--- src/rtl/div_unit_if.sv ---
// Handshake bundle between EX-stage control and the iterative divider.
// The control side uses the master modport and the divider uses the slave modport.
interface div_unit_if #(
    parameter int SIZE = 32
);
    logic            start;
    logic            SIGN;
    logic [SIZE-1:0] A;
    logic [SIZE-1:0] B;
    logic            busy;
    logic            done;
    logic [SIZE-1:0] Q;
    logic [SIZE-1:0] R;
    logic            DZ;

    modport master (output start, SIGN, A, B, input busy, done, Q, R, DZ);
    modport slave  (input start, SIGN, A, B, output busy, done, Q, R, DZ);
endinterface

--- src/rtl/div_unit.sv ---
// Iterative restoring divider for MIPS DIV/DIVU. It produces one quotient bit per cycle.
// Latency is fixed at SIZE+1 edges from the start edge to the done pulse.
module div_unit #(
    parameter int SIZE = 32
) (
    input  logic        clk,
    input  logic        rst_n,
    div_unit_if.slave   bus
);
    localparam int CW = $clog2(SIZE);
    localparam logic [CW-1:0] LAST = CW'(SIZE - 1);

    typedef enum logic [1:0] {IDLE, CALC, DONE} state_t;

    state_t          state, state_nxt;
    logic [CW-1:0]   count;
    logic [SIZE-1:0] dvd, dvs, rem, a_raw;
    logic            a_neg, b_neg;
    logic [SIZE-1:0] q_r, r_r;
    logic            dz_r, done_r;

    logic [SIZE:0]   rem_sh;
    logic [SIZE-1:0] rem_diff, rem_next;
    logic            qbit, accept;

    assign accept   = (state == IDLE) && bus.start && !done_r;
    assign rem_sh   = {rem, dvd[SIZE-1]};
    assign qbit     = (rem_sh >= {1'b0, dvs});
    assign rem_diff = SIZE'(rem_sh - {1'b0, dvs});
    assign rem_next = qbit ? rem_diff : rem_sh[SIZE-1:0];

    always_ff @(posedge clk or negedge rst_n) begin
        if (!rst_n) state <= IDLE;
        else        state <= state_nxt;
    end

    always_comb begin
        state_nxt = state;
        case (state)
            IDLE:    if (accept) state_nxt = CALC;
            CALC:    if (count == LAST) state_nxt = DONE;
            DONE:    state_nxt = IDLE;
            default: state_nxt = IDLE;
        endcase
    end

    // Quotient bits shift into dvd as dividend bits shift out. After SIZE steps, dvd holds |Q|.
    always_ff @(posedge clk or negedge rst_n) begin
        if (!rst_n) begin
            count  <= '0;
            dvd    <= '0;
            dvs    <= '0;
            rem    <= '0;
            a_raw  <= '0;
            a_neg  <= 1'b0;
            b_neg  <= 1'b0;
            q_r    <= '0;
            r_r    <= '0;
            dz_r   <= 1'b0;
            done_r <= 1'b0;
        end else begin
            done_r <= 1'b0;
            case (state)
                IDLE: if (accept) begin
                    a_neg <= bus.SIGN & bus.A[SIZE-1];
                    b_neg <= bus.SIGN & bus.B[SIZE-1];
                    a_raw <= bus.A;
                    dvd   <= (bus.SIGN && bus.A[SIZE-1]) ? -bus.A : bus.A;
                    dvs   <= (bus.SIGN && bus.B[SIZE-1]) ? -bus.B : bus.B;
                    rem   <= '0;
                    count <= '0;
                end
                CALC: begin
                    dvd   <= {dvd[SIZE-2:0], qbit};
                    rem   <= rem_next;
                    count <= count + 1'b1;
                end
                DONE: begin
                    done_r <= 1'b1;
                    if (dvs == '0) begin
                        q_r  <= '1;
                        r_r  <= a_raw;
                        dz_r <= 1'b1;
                    end else begin
                        q_r  <= (a_neg ^ b_neg) ? -dvd : dvd;
                        r_r  <= a_neg ? -rem : rem;
                        dz_r <= 1'b0;
                    end
                end
                default: ;
            endcase
        end
    end

    assign bus.busy = (state != IDLE);
    assign bus.done = done_r;
    assign bus.Q    = q_r;
    assign bus.R    = r_r;
    assign bus.DZ   = dz_r;
endmodule
--- src/flat_wrapper.sv ---
// flat-port wrapper written by rule: the top's interface ports become plain ports
module div_unit_flat 
#(
    parameter int SIZE = 32
)
  (clk, rst_n, bus_start, bus_SIGN, bus_A, bus_B, bus_busy, bus_done, bus_Q, bus_R, bus_DZ);
  div_unit_if #(.SIZE(SIZE)) bus_i ();
  input  logic clk;
  input  logic rst_n;
  input wire logic [$bits(bus_i.start)-1:0] bus_start;
  input wire logic [$bits(bus_i.SIGN)-1:0] bus_SIGN;
  input wire logic [$bits(bus_i.A)-1:0] bus_A;
  input wire logic [$bits(bus_i.B)-1:0] bus_B;
  output wire logic [$bits(bus_i.busy)-1:0] bus_busy;
  output wire logic [$bits(bus_i.done)-1:0] bus_done;
  output wire logic [$bits(bus_i.Q)-1:0] bus_Q;
  output wire logic [$bits(bus_i.R)-1:0] bus_R;
  output wire logic [$bits(bus_i.DZ)-1:0] bus_DZ;
  assign bus_i.start = bus_start;
  assign bus_i.SIGN = bus_SIGN;
  assign bus_i.A = bus_A;
  assign bus_i.B = bus_B;
  assign bus_busy = bus_i.busy;
  assign bus_done = bus_i.done;
  assign bus_Q = bus_i.Q;
  assign bus_R = bus_i.R;
  assign bus_DZ = bus_i.DZ;
  div_unit #(.SIZE(SIZE)) u_core (.clk(clk), .rst_n(rst_n), .bus(bus_i));
endmodule
--- config.mk ---
export PLATFORM = ihp-sg13g2
export DESIGN_NAME = div_unit_flat
export DESIGN_NICKNAME = d
export VERILOG_FILES = /design/src/rtl/div_unit_if.sv /design/src/rtl/div_unit.sv /design/src/flat_wrapper.sv
export SDC_FILE = /design/constraint.sdc
export NUM_CORES = 1
export LEC_CHECK = 0
export BUFFER_PORTS_ARGS = -buffer_cell sg13g2_buf_4
export CAP_MARGIN = 20
export CELL_PAD_IN_SITES_DETAIL_PLACEMENT = 0
export CELL_PAD_IN_SITES_GLOBAL_PLACEMENT = 1
export CORE_UTILIZATION = 50
export DETAILED_ROUTE_END_ITERATION = 10
export PLACE_DENSITY = 0.83
export SYNTH_ARGS = -nofsm -noshare
export SYNTH_HDL_FRONTEND = slang
export SYNTH_SLANG_ARGS = --single-unit
--- constraint.sdc ---
create_clock -name clk -period 6.5 [get_ports clk]
set_input_delay 1.3 -clock clk [delete_from_list [all_inputs] [get_ports clk]]
set_output_delay 1.3 -clock clk [all_outputs]
set_load 0.05 [all_outputs]
==> out/metrics.csv, run 1 <==
metric;value;unit
pwr-share-seq;43.1;%
synth.area.mux_share;2.14;%
status;complete, no violations;
tns;0;ns
clk_latency;0.31;ns
fin_crit_sh;49.3;%
drt-total-wl;49000;µm
cp.required;6.69;ns
hp-class;reg2reg;
gp_congestion;0.516;
ys_seq_area_share;41.9;%
crit_arrival;3.39;ns
port_buffers;134;
dieArea;0.0639;mm²
tapCellCount;0;
synth_most_common_cell;nand2_1;
start_util;50.6;%
syn_area;0.0237;mm²
worst_pin_slew;0.533;ns
track_usage;10.0;%
p_leak;1410;nW
dp_slack;3.02;ns
htree_levels;2;
worstPathMaxFanout;8;
combPwrFrac;40.0;%
cpMostUsedCell;buf_1;
grt_overflow;0;
r2r-end;u_core.rem[4];
grt_pass1_vias;11800;
first_pass_iters;5;
yosysUniqueCellTypes;33;
min_to;u_core.bus.R[2];
drc;0;
via_per_inst;6.35;
synth_compound_area_share;15.9;%
syn_avg_cell_area;14.4;µm²
cts_resized;0;
core_area;0.0468;mm²
drive_gt1_share;9.71;%
antenna_found_initial;0;
finalInstanceArea;0.0271;mm²
clk_path_buf_depth;3;
die_h;253;µm
setup_viol;0;
power.switching;2.14;mW
vias;11600;
cts_tree;done;
wl_per_cell;26.9;µm
synth_nets;1716;
setup_slack;3.29;ns
ff2ff_setup_slack;3.29;ns
critPathMaxStageDelay;0.32;ns
postCtsHoldBufs;0;
pwr-share-clk;17.0;%
n_antenna_cell;0;
grt_max_degree;9;
synth_flop_cell;dfrbpq_1;
area_growth;14.2;%
cts_buffers;31;
p_int;4.16;mW
synthTopCellsByArea;dfrbpq_1 (42%), o21ai_1 (7.8%), xnor2_1 (6.7%), nand2_1 (6.3%), buf_1 (3.9%);
synth_simple_gate_area_share;23.4;%
fin_crit;3.21;ns
hold_violations;0;
numClockSinks;203;
clock-root-buffer;buf_8;
placed_area;0.0256;mm²
synth_top_cell_area_share;41.9;%
first_iter_violations;607;
critPathLaunchType;register;
max_cap_violations;0;
grt_pass1_wl;78100;µm
min_path_cells;2;
skew;0.0123;ns
drv_fanout;0;
path_class;reg2reg;
synth_cells;1648;
fp-row-count;57;
dp_hpwl;39900;µm
power.total;6.31;mW
p_per_area;233;mW/mm²
fin_nets;1890;
end_kind;register;
fmax;312;MHz
ys_top_cells_by_count;nand2_1 (206), o21ai_1 (204), dfrbpq_1 (203);
swShare;34.0;%
synth_comb_area_leader;simple AND/OR/NAND/NOR gates;
die_x;253;µm
critical_path.slowest_cell;o21ai_1;
min_from;u_core.bus.R[2];
path_cells;nor2b_1 > a221oi_1 > a221oi_1 > nor2b_1 > o21ai_1 > a21oi_1 > a221oi_1 > o21ai_1 > a21oi_1 > buf_1 > buf_1 > buf_1 > buf_1 > or4_1 > nand3_1;
max_slew_margin;78.8;%
rsz0062_at_grt;false;
drv_slew;0;
synth-xor-area-share;9.37;%
yosysTopAreaCell;dfrbpq_1;
peakVddDrop;6.27;mV
cts_setup_buffers;0;
ys_ff_latch;203;
clk_pin_slew;0.03;ns
ant_nets;0;
reg2reg_depth;15;
synth_warnings;1;
io_pins;135;
reg2reg_from;u_core.dvs[0];
cell families after synthesis:
| group | Yosys count |
|---|---|
| AOI/OAI and AO/OA | 383 |
| xor gates and xnor gates | 153 |
| buffers and inverters | 255 |
| DFF | 203 |
| muxes | 28 |
| and+or+nand+nor | 626 |
sequential cells by signal, indices dropped and copies added (netlist names):
signal,count
u_core.a_neg,1
u_core.a_raw,32
u_core.b_neg,1
u_core.bus.DZ,1
u_core.bus.Q,32
u_core.bus.R,32
u_core.bus.done,1
u_core.count,5
u_core.dvd,32
u_core.dvs,32
u_core.rem,32
u_core.state,2
metrics by stage:
| step | util, % | hold slack [ns] | instances |
|---|---|---|---|
| floorplan | - | 0.260 | 1648 |
| global placement | 54.7 | 0.271 | 1789 |
| detailed placement | 54.7 | 0.277 | 1789 |
| CTS | 57.8 | 0.284 | 1823 |
| global route | 57.8 | 0.297 | 1823 |
| finish | 57.8 | 0.285 | 1823 |
per-layer routing:
metal / vias to the layer above / wire [µm] / track usage [%]
Metal1: 6103 / - / -
Metal2: 5306 / 25100 / 23.9
Metal3: 165 / 23100 / 17.0
Metal4: 0 / 912 / 0.0338
Metal5: - / 0 / 0
power by group through the flow:
stage	logic, mW	clock network, mW	registers (mW)
after detailed placement	2.50	0	2.73
after floorplan	2.02	0	2.60
final	2.52	1.07	2.72
after CTS	2.51	1.07	2.72
after global placement	2.46	0	2.72
after global routing	2.81	1.12	2.77
worst max-delay path: cells and delay by family (launching register included):
kind	cells	cell delay, ns
compound gates	7	1.51
buf+inv	4	0.80
flops	1	0.21
simple gates	4	0.55
worst max path at each step:
stage	start	endpoint	slack [ns]
6_report	u_core.dvs[0]	u_core.rem[4]	3.29
5_1_grt	u_core.dvs[0]	u_core.rem[3]	2.92
4_1_cts	u_core.dvs[0]	u_core.rem[3]	3.27
3_5_place_dp	bus_B[1]	u_core.dvs[31]	3.02
3_3_place_gp	bus_B[1]	u_core.dvs[31]	3.13
2_1_floorplan	bus_B[1]	u_core.dvs[31]	3.45
area by class of cell:
type                            instances  area (µm²)
Sequential cell                       203        9940
Inverter                              107         582
Timing Repair Buffer                  289        3070
Clock buffer                           34        1430
Multi-Input combinational cell       1190       12000
Fill cell                            2520       19800
cell usage in the layout, fill, tap and decap left out:
master,count
nand2_1,206
o21ai_1,204
dfrbpq_1,203
buf_1,155
buf_4,134
nor2_1,114
xnor2_1,110
inv_1,107
a21oi_1,78
a22oi_1,64
nand3_1,51
nand2b_1,46
xor2_1,43
nor3_1,33
or4_1,33
nor2b_1,29
buf_16,29
mux2_1,28
nor4_1,24
a221oi_1,22
nand4_1,19
or2_1,18
and2_1,17
a21o_1,15
and3_1,9
or3_1,8
nor4_2,6
nand3b_1,6
buf_8,5
and4_1,4
nor2_2,1
and4_2,1
nor2b_2,1
Power figures use the tool's default switching activity.
==> run 2, diff against run 1 <==
--- a/config.mk
+++ b/config.mk
@@ -9,9 +9,9 @@
 export CAP_MARGIN = 20
 export CELL_PAD_IN_SITES_DETAIL_PLACEMENT = 0
 export CELL_PAD_IN_SITES_GLOBAL_PLACEMENT = 1
-export CORE_UTILIZATION = 50
+export CORE_UTILIZATION = 47
 export DETAILED_ROUTE_END_ITERATION = 10
-export PLACE_DENSITY = 0.83
+export PLACE_DENSITY = 0.79
 export SYNTH_ARGS = -nofsm -noshare
 export SYNTH_HDL_FRONTEND = slang
 export SYNTH_SLANG_ARGS = --single-unit
==> constraint.sdc (replaced) <==
create_clock -name clk -period 3.2 [get_ports clk]
set_input_delay 0.64 -clock clk [delete_from_list [all_inputs] [get_ports clk]]
set_output_delay 0.64 -clock clk [all_outputs]
set_load 0.05 [all_outputs]
==> out/metrics.csv, run 2 (synthesized netlist as in run 1, its figures left out) <==
metric;value;unit
status;complete, no violations;
skew;0.0111;ns
pwr-share-clk;16.9;%
io_pins;135;
grt_overflow;0;
cts_resized;0;
first_pass_iters;4;
drc;0;
setup_viol;0;
reg2reg_depth;14;
area_growth;14.4;%
drv_fanout;0;
min_to;u_core.bus.R[3];
final_common_cell;nand2_1;
gp_congestion;0.509;
grt_pass1_vias;11800;
p_per_area;475;mW/mm²
path_cells;nor2b_1 > a221oi_1 > a221oi_1 > nor2b_1 > o21ai_1 > a21oi_1 > a221oi_1 > o21ai_1 > a21oi_1 > buf_8 > buf_2 > buf_2 > or4_1 > nand3_1;
clk_path_buf_depth;3;
via_per_inst;6.39;
antenna_found_initial;0;
setup_slack;0.681;ns
drt-total-wl;50100;µm
ff2ff_setup_slack;0.68;ns
port_buffers;134;
swShare;34.1;%
peakVddDrop;18.6;mV
crit_arrival;2.70;ns
min_from;u_core.bus.R[3];
power.total;12.9;mW
grt_max_degree;9;
dp_slack;0.413;ns
drv_slew;0;
reg2reg_from;u_core.dvs[0];
fin_crit_sh;78.7;%
path_class;reg2reg;
fin_crit;2.52;ns
p_leak;1600;nW
postCtsHoldBufs;0;
critPathMaxStageDelay;0.28;ns
power.switching;4.40;mW
clk_pin_slew;0.03;ns
tapCellCount;0;
combPwrFrac;40.2;%
tns;0;ns
min_path_cells;2;
critPathLaunchType;register;
max_slew_margin;81.7;%
rsz0062_at_grt;false;
critical_path.slowest_cell;a221oi_1;
worst_pin_slew;0.459;ns
mostFrequentLayoutCells;nand2_1 (206), o21ai_1 (204), dfrbpq_1 (203);
clock-root-buffer;buf_8;
first_iter_violations;550;
cts_setup_buffers;0;
cp.required;3.38;ns
n_antenna_cell;0;
end_kind;register;
numClockSinks;203;
fin_util;54.3;%
whs;0.283;ns
core_area;0.0500;mm²
cpMostUsedCell;a221oi_1;
path_delay_family;compound AO/OA/AOI/OAI gates;
dp_hpwl;40600;µm
fin_nets;1894;
hold_violations;0;
start_util;47.4;%
fmax;397;MHz
die_x;260;µm
grt_pass1_wl;78800;µm
wl_per_cell;27.4;µm
worstPathMaxFanout;8;
clk_latency;0.31;ns
cts_buffers;31;
critical_path_buf_inv_count;3;
dieArea;0.0674;mm²
vias;11700;
ant_nets;0;
cts_tree;done;
drive_gt1_share;10.1;%
hp-class;reg2reg;
pwr-share-seq;42.9;%
r2r-end;u_core.rem[10];
htree_levels;2;
track_usage;9.64;%
fp-row-count;59;
p_int;8.49;mW
die_h;260;µm
max_cap_violations;0;
-- run 2: power groups by stage --
stage | clock [mW] | sequential, mW | combinational (mW)
finish | 2.17 | 5.53 | 5.18
global route | 2.28 | 5.64 | 5.79
CTS | 2.19 | 5.54 | 5.18
detailed placement | 0 | 5.56 | 5.15
global placement | 0 | 5.54 | 5.06
floorplan | 0 | 5.27 | 4.10
-- run 2: worst min-delay path, cell delays in order, from the launching register on --
cell	delay, ns
dfrbpq_1	0.18
nand2_1	0.04
o21ai_1	0.04
-- run 2: cell type report --
class / instances / area (µm²)
clock buffer: 34 / 1430
fill: 2792 / 22900
inverter: 107 / 582
multi-input combinational: 1190 / 12000
sequential: 203 / 9940
timing repair buffer: 293 / 3130
-- run 2: worst max-delay path by stage --
stage                        from             end  slack, ns  cells after the start
floorplan                bus_B[1]  u_core.dvs[31]       0.81                     11
global placement         bus_B[1]  u_core.dvs[31]       0.46                     12
detailed placement       bus_B[1]  u_core.dvs[31]       0.41                     12
CTS                 u_core.dvs[0]  u_core.rem[10]       0.66                     14
global route             bus_B[1]  u_core.dvs[31]       0.40                     12
finish              u_core.dvs[0]  u_core.rem[10]       0.68                     14
-- run 2: through the flow --
stage / cells / cell area (µm²)
after floorplan: 1648 / 23700
final: 1827 / 27100
after CTS: 1827 / 27100
after detailed placement: 1793 / 25700
after global routing: 1827 / 27100
after global placement: 1793 / 25700
-- run 2: routing by layer --
metal / global-route usage, % / wire, µm / vias to the layer above
Metal5: 0 / 35 / -
Metal1: - / - / 6097
Metal3: 15.9 / 22900 / 209
Metal4: 0.108 / 1330 / 6
Metal2: 23.3 / 25900 / 5359
==> run 3, diff against run 2 <==
--- a/config.mk
+++ b/config.mk
@@ -9,9 +9,9 @@
 export CAP_MARGIN = 20
 export CELL_PAD_IN_SITES_DETAIL_PLACEMENT = 0
 export CELL_PAD_IN_SITES_GLOBAL_PLACEMENT = 1
-export CORE_UTILIZATION = 47
+export CORE_UTILIZATION = 43
 export DETAILED_ROUTE_END_ITERATION = 10
-export PLACE_DENSITY = 0.79
+export PLACE_DENSITY = 0.76
 export SYNTH_ARGS = -nofsm -noshare
 export SYNTH_HDL_FRONTEND = slang
 export SYNTH_SLANG_ARGS = --single-unit
==> constraint.sdc (replaced) <==
create_clock -name clk -period 2.2 [get_ports clk]
set_input_delay 0.44 -clock clk [delete_from_list [all_inputs] [get_ports clk]]
set_output_delay 0.44 -clock clk [all_outputs]
set_load 0.05 [all_outputs]
==> out/metrics.csv, run 3 (synthesized netlist as in run 1, its figures left out) <==
metric;value;unit
postCtsHoldBufs;0;
fp-row-count;61;
crit_arrival;2.36;ns
critical_path.slowest_cell;and4_2;
drv_fanout;0;
ant_nets;0;
min_path_cells;2;
numClockSinks;203;
n_antenna_cell;0;
die_h;270;µm
path_class;reg2reg;
p_int;13.0;mW
hold_violations;0;
p_per_area;688;mW/mm²
grt_pass1_wl;81800;µm
drv_slew;0;
r2r-end;u_core.bus.R[31];
drt-total-wl;53600;µm
first_pass_iters;5;
worst_pin_slew;0.431;ns
wl_metal3;25000;µm
core_area;0.0540;mm²
dp_hpwl;43900;µm
io_pins;135;
path_delay_family;simple AND/OR/NAND/NOR gates;
via_per_inst;6.15;
cts_buffers;31;
rsz0062_at_grt;true;
cpMostUsedCell;o21ai_1;
dp_slack;-0.252;ns
status;complete, no violations;
peakVddDrop;21.9;mV
grt_overflow;0;
final_common_cell;buf_1;
p_leak;1750;nW
worstPathMaxFanout;4;
start_util;43.9;%
clk_latency;0.31;ns
htree_levels;2;
cp.depth;12;
vias;12300;
power.switching;6.75;mW
path_cells;or4_1 > or4_1 > nor4_2 > and4_2 > nand4_1 > or3_1 > or3_1 > o21ai_1 > xnor2_1 > o21ai_1 > buf_4 > o21ai_1;
port_buffers;134;
grt_pass1_vias;12300;
fin_crit;2.18;ns
combPwrFrac;44.2;%
die_x;270;µm
metal4_wirelength;1270;µm
min_from;u_core.bus.R[31];
fin_crit_sh;98.9;%
end_kind;register;
dp.cells;1953;
min_to;u_core.bus.R[31];
clk_path_buf_depth;3;
first_iter_violations;635;
track_usage;9.39;%
skew;0.0119;ns
clock-root-buffer;buf_8;
swShare;34.2;%
reg2reg_from;u_core.rem[0];
power.total;19.8;mW
mostFrequentLayoutCells;buf_1 (291), nand2_1 (206), o21ai_1 (204);
critical_path_buf_inv_count;1;
metal2_length;27400;µm
cts_tree;done;
setup_viol;0;
max_slew_margin;82.8;%
antenna_found_initial;0;
hp-class;reg2reg;
drive_gt1_share;12.2;%
setup_slack;0.0245;ns
grt_max_degree;9;
dieArea;0.0728;mm²
area_growth;21.0;%
drc;0;
cp.required;2.38;ns
critPathMaxStageDelay;0.23;ns
max_cap_violations;0;
fin_util;53.1;%
clk_pin_slew;0.03;ns
reg2reg_depth;12;
fmax;460;MHz
pwr-share-seq;39.8;%
pwr-share-clk;16.0;%
finalNonFillerCells;2003;
ff2ff_setup_slack;0.02;ns
filler_cell_count;3116;
critPathLaunchType;register;
gp_congestion;0.497;
wl_per_cell;26.8;µm
tapCellCount;0;
fin_nets;2070;
## run 3: cell types whose count changed in the layout (fill, tap and decap cells not counted), moves of 5 or more
cell | previous run | this run
buf_1 | 152 | 291
dfrbpq_2 | 0 | 6
buf_8 | 6 | 12
dfrbpq_1 | 203 | 197
buf_4 | 134 | 139
buf_2 | 6 | 32
## run 3: what timing repair did
action                     in CTS  in global routing
pin swaps                       4                 23
setup endpoints to repair       3                 44
setup buffers                   0                 17
hold endpoints to repair        0                  0
resized for setup               4                 28
## run 3: cell type report
type	count	area [µm²]	share of cell area, %
Timing Repair Buffer	469	4580	16.0
Inverter	107	586	2.04
Clock buffer	34	1430	4.99
Sequential cell	203	9960	34.7
Multi-Input combinational cell	1190	12100	42.3
## run 3: worst reg2reg max path: stages (launching register included)
cell	delay, ns
dfrbpq_2	0.20
or4_1	0.20
or4_1	0.19
nor4_2	0.13
and4_2	0.23
nand4_1	0.12
or3_1	0.17
or3_1	0.14
o21ai_1	0.10
xnor2_1	0.17
o21ai_1	0.20
buf_4	0.15
o21ai_1	0.05
## run 3: power groups by stage
stage	Combinational (mW)	Sequential (mW)	Clock, mW
after floorplan	5.96	7.67	0
after global placement	8.35	7.86	0
after detailed placement	8.49	7.89	0
after CTS	8.53	7.86	3.17
after global routing	9.65	8.00	3.30
final	8.74	7.87	3.16
## run 3: stage by stage
stage	instance area, µm²	TNS [ns]	hold slack [ns]
after CTS	28400	-0.0263	0.283
final	28700	0	0.285
after global placement	27000	-0.308	0.272
after floorplan	23700	0	0.260
after detailed placement	27000	-0.669	0.276
after global routing	28700	-1.00	0.299
## run 3: worst max path at each step
stage	end	start	slack, ns
floorplan	u_core.dvs[31]	bus_B[1]	0.008
global placement	u_core.dvd[31]	bus_A[1]	-0.24
detailed placement	u_core.dvd[31]	bus_A[1]	-0.25
CTS	u_core.bus.R[31]	u_core.rem[2]	-0.03
global route	u_core.bus.R[31]	u_core.rem[0]	-0.15
finish	u_core.bus.R[31]	u_core.rem[0]	0.02
## run 3: layer usage
| metal | GRT usage (%) | share of wire, % |
|---|---|---|
| Metal5 | 0 | 0.015 |
| Metal3 | 15.9 | 47 |
| Metal2 | 22.0 | 51 |
| Metal4 | 0.136 | 2.4 |
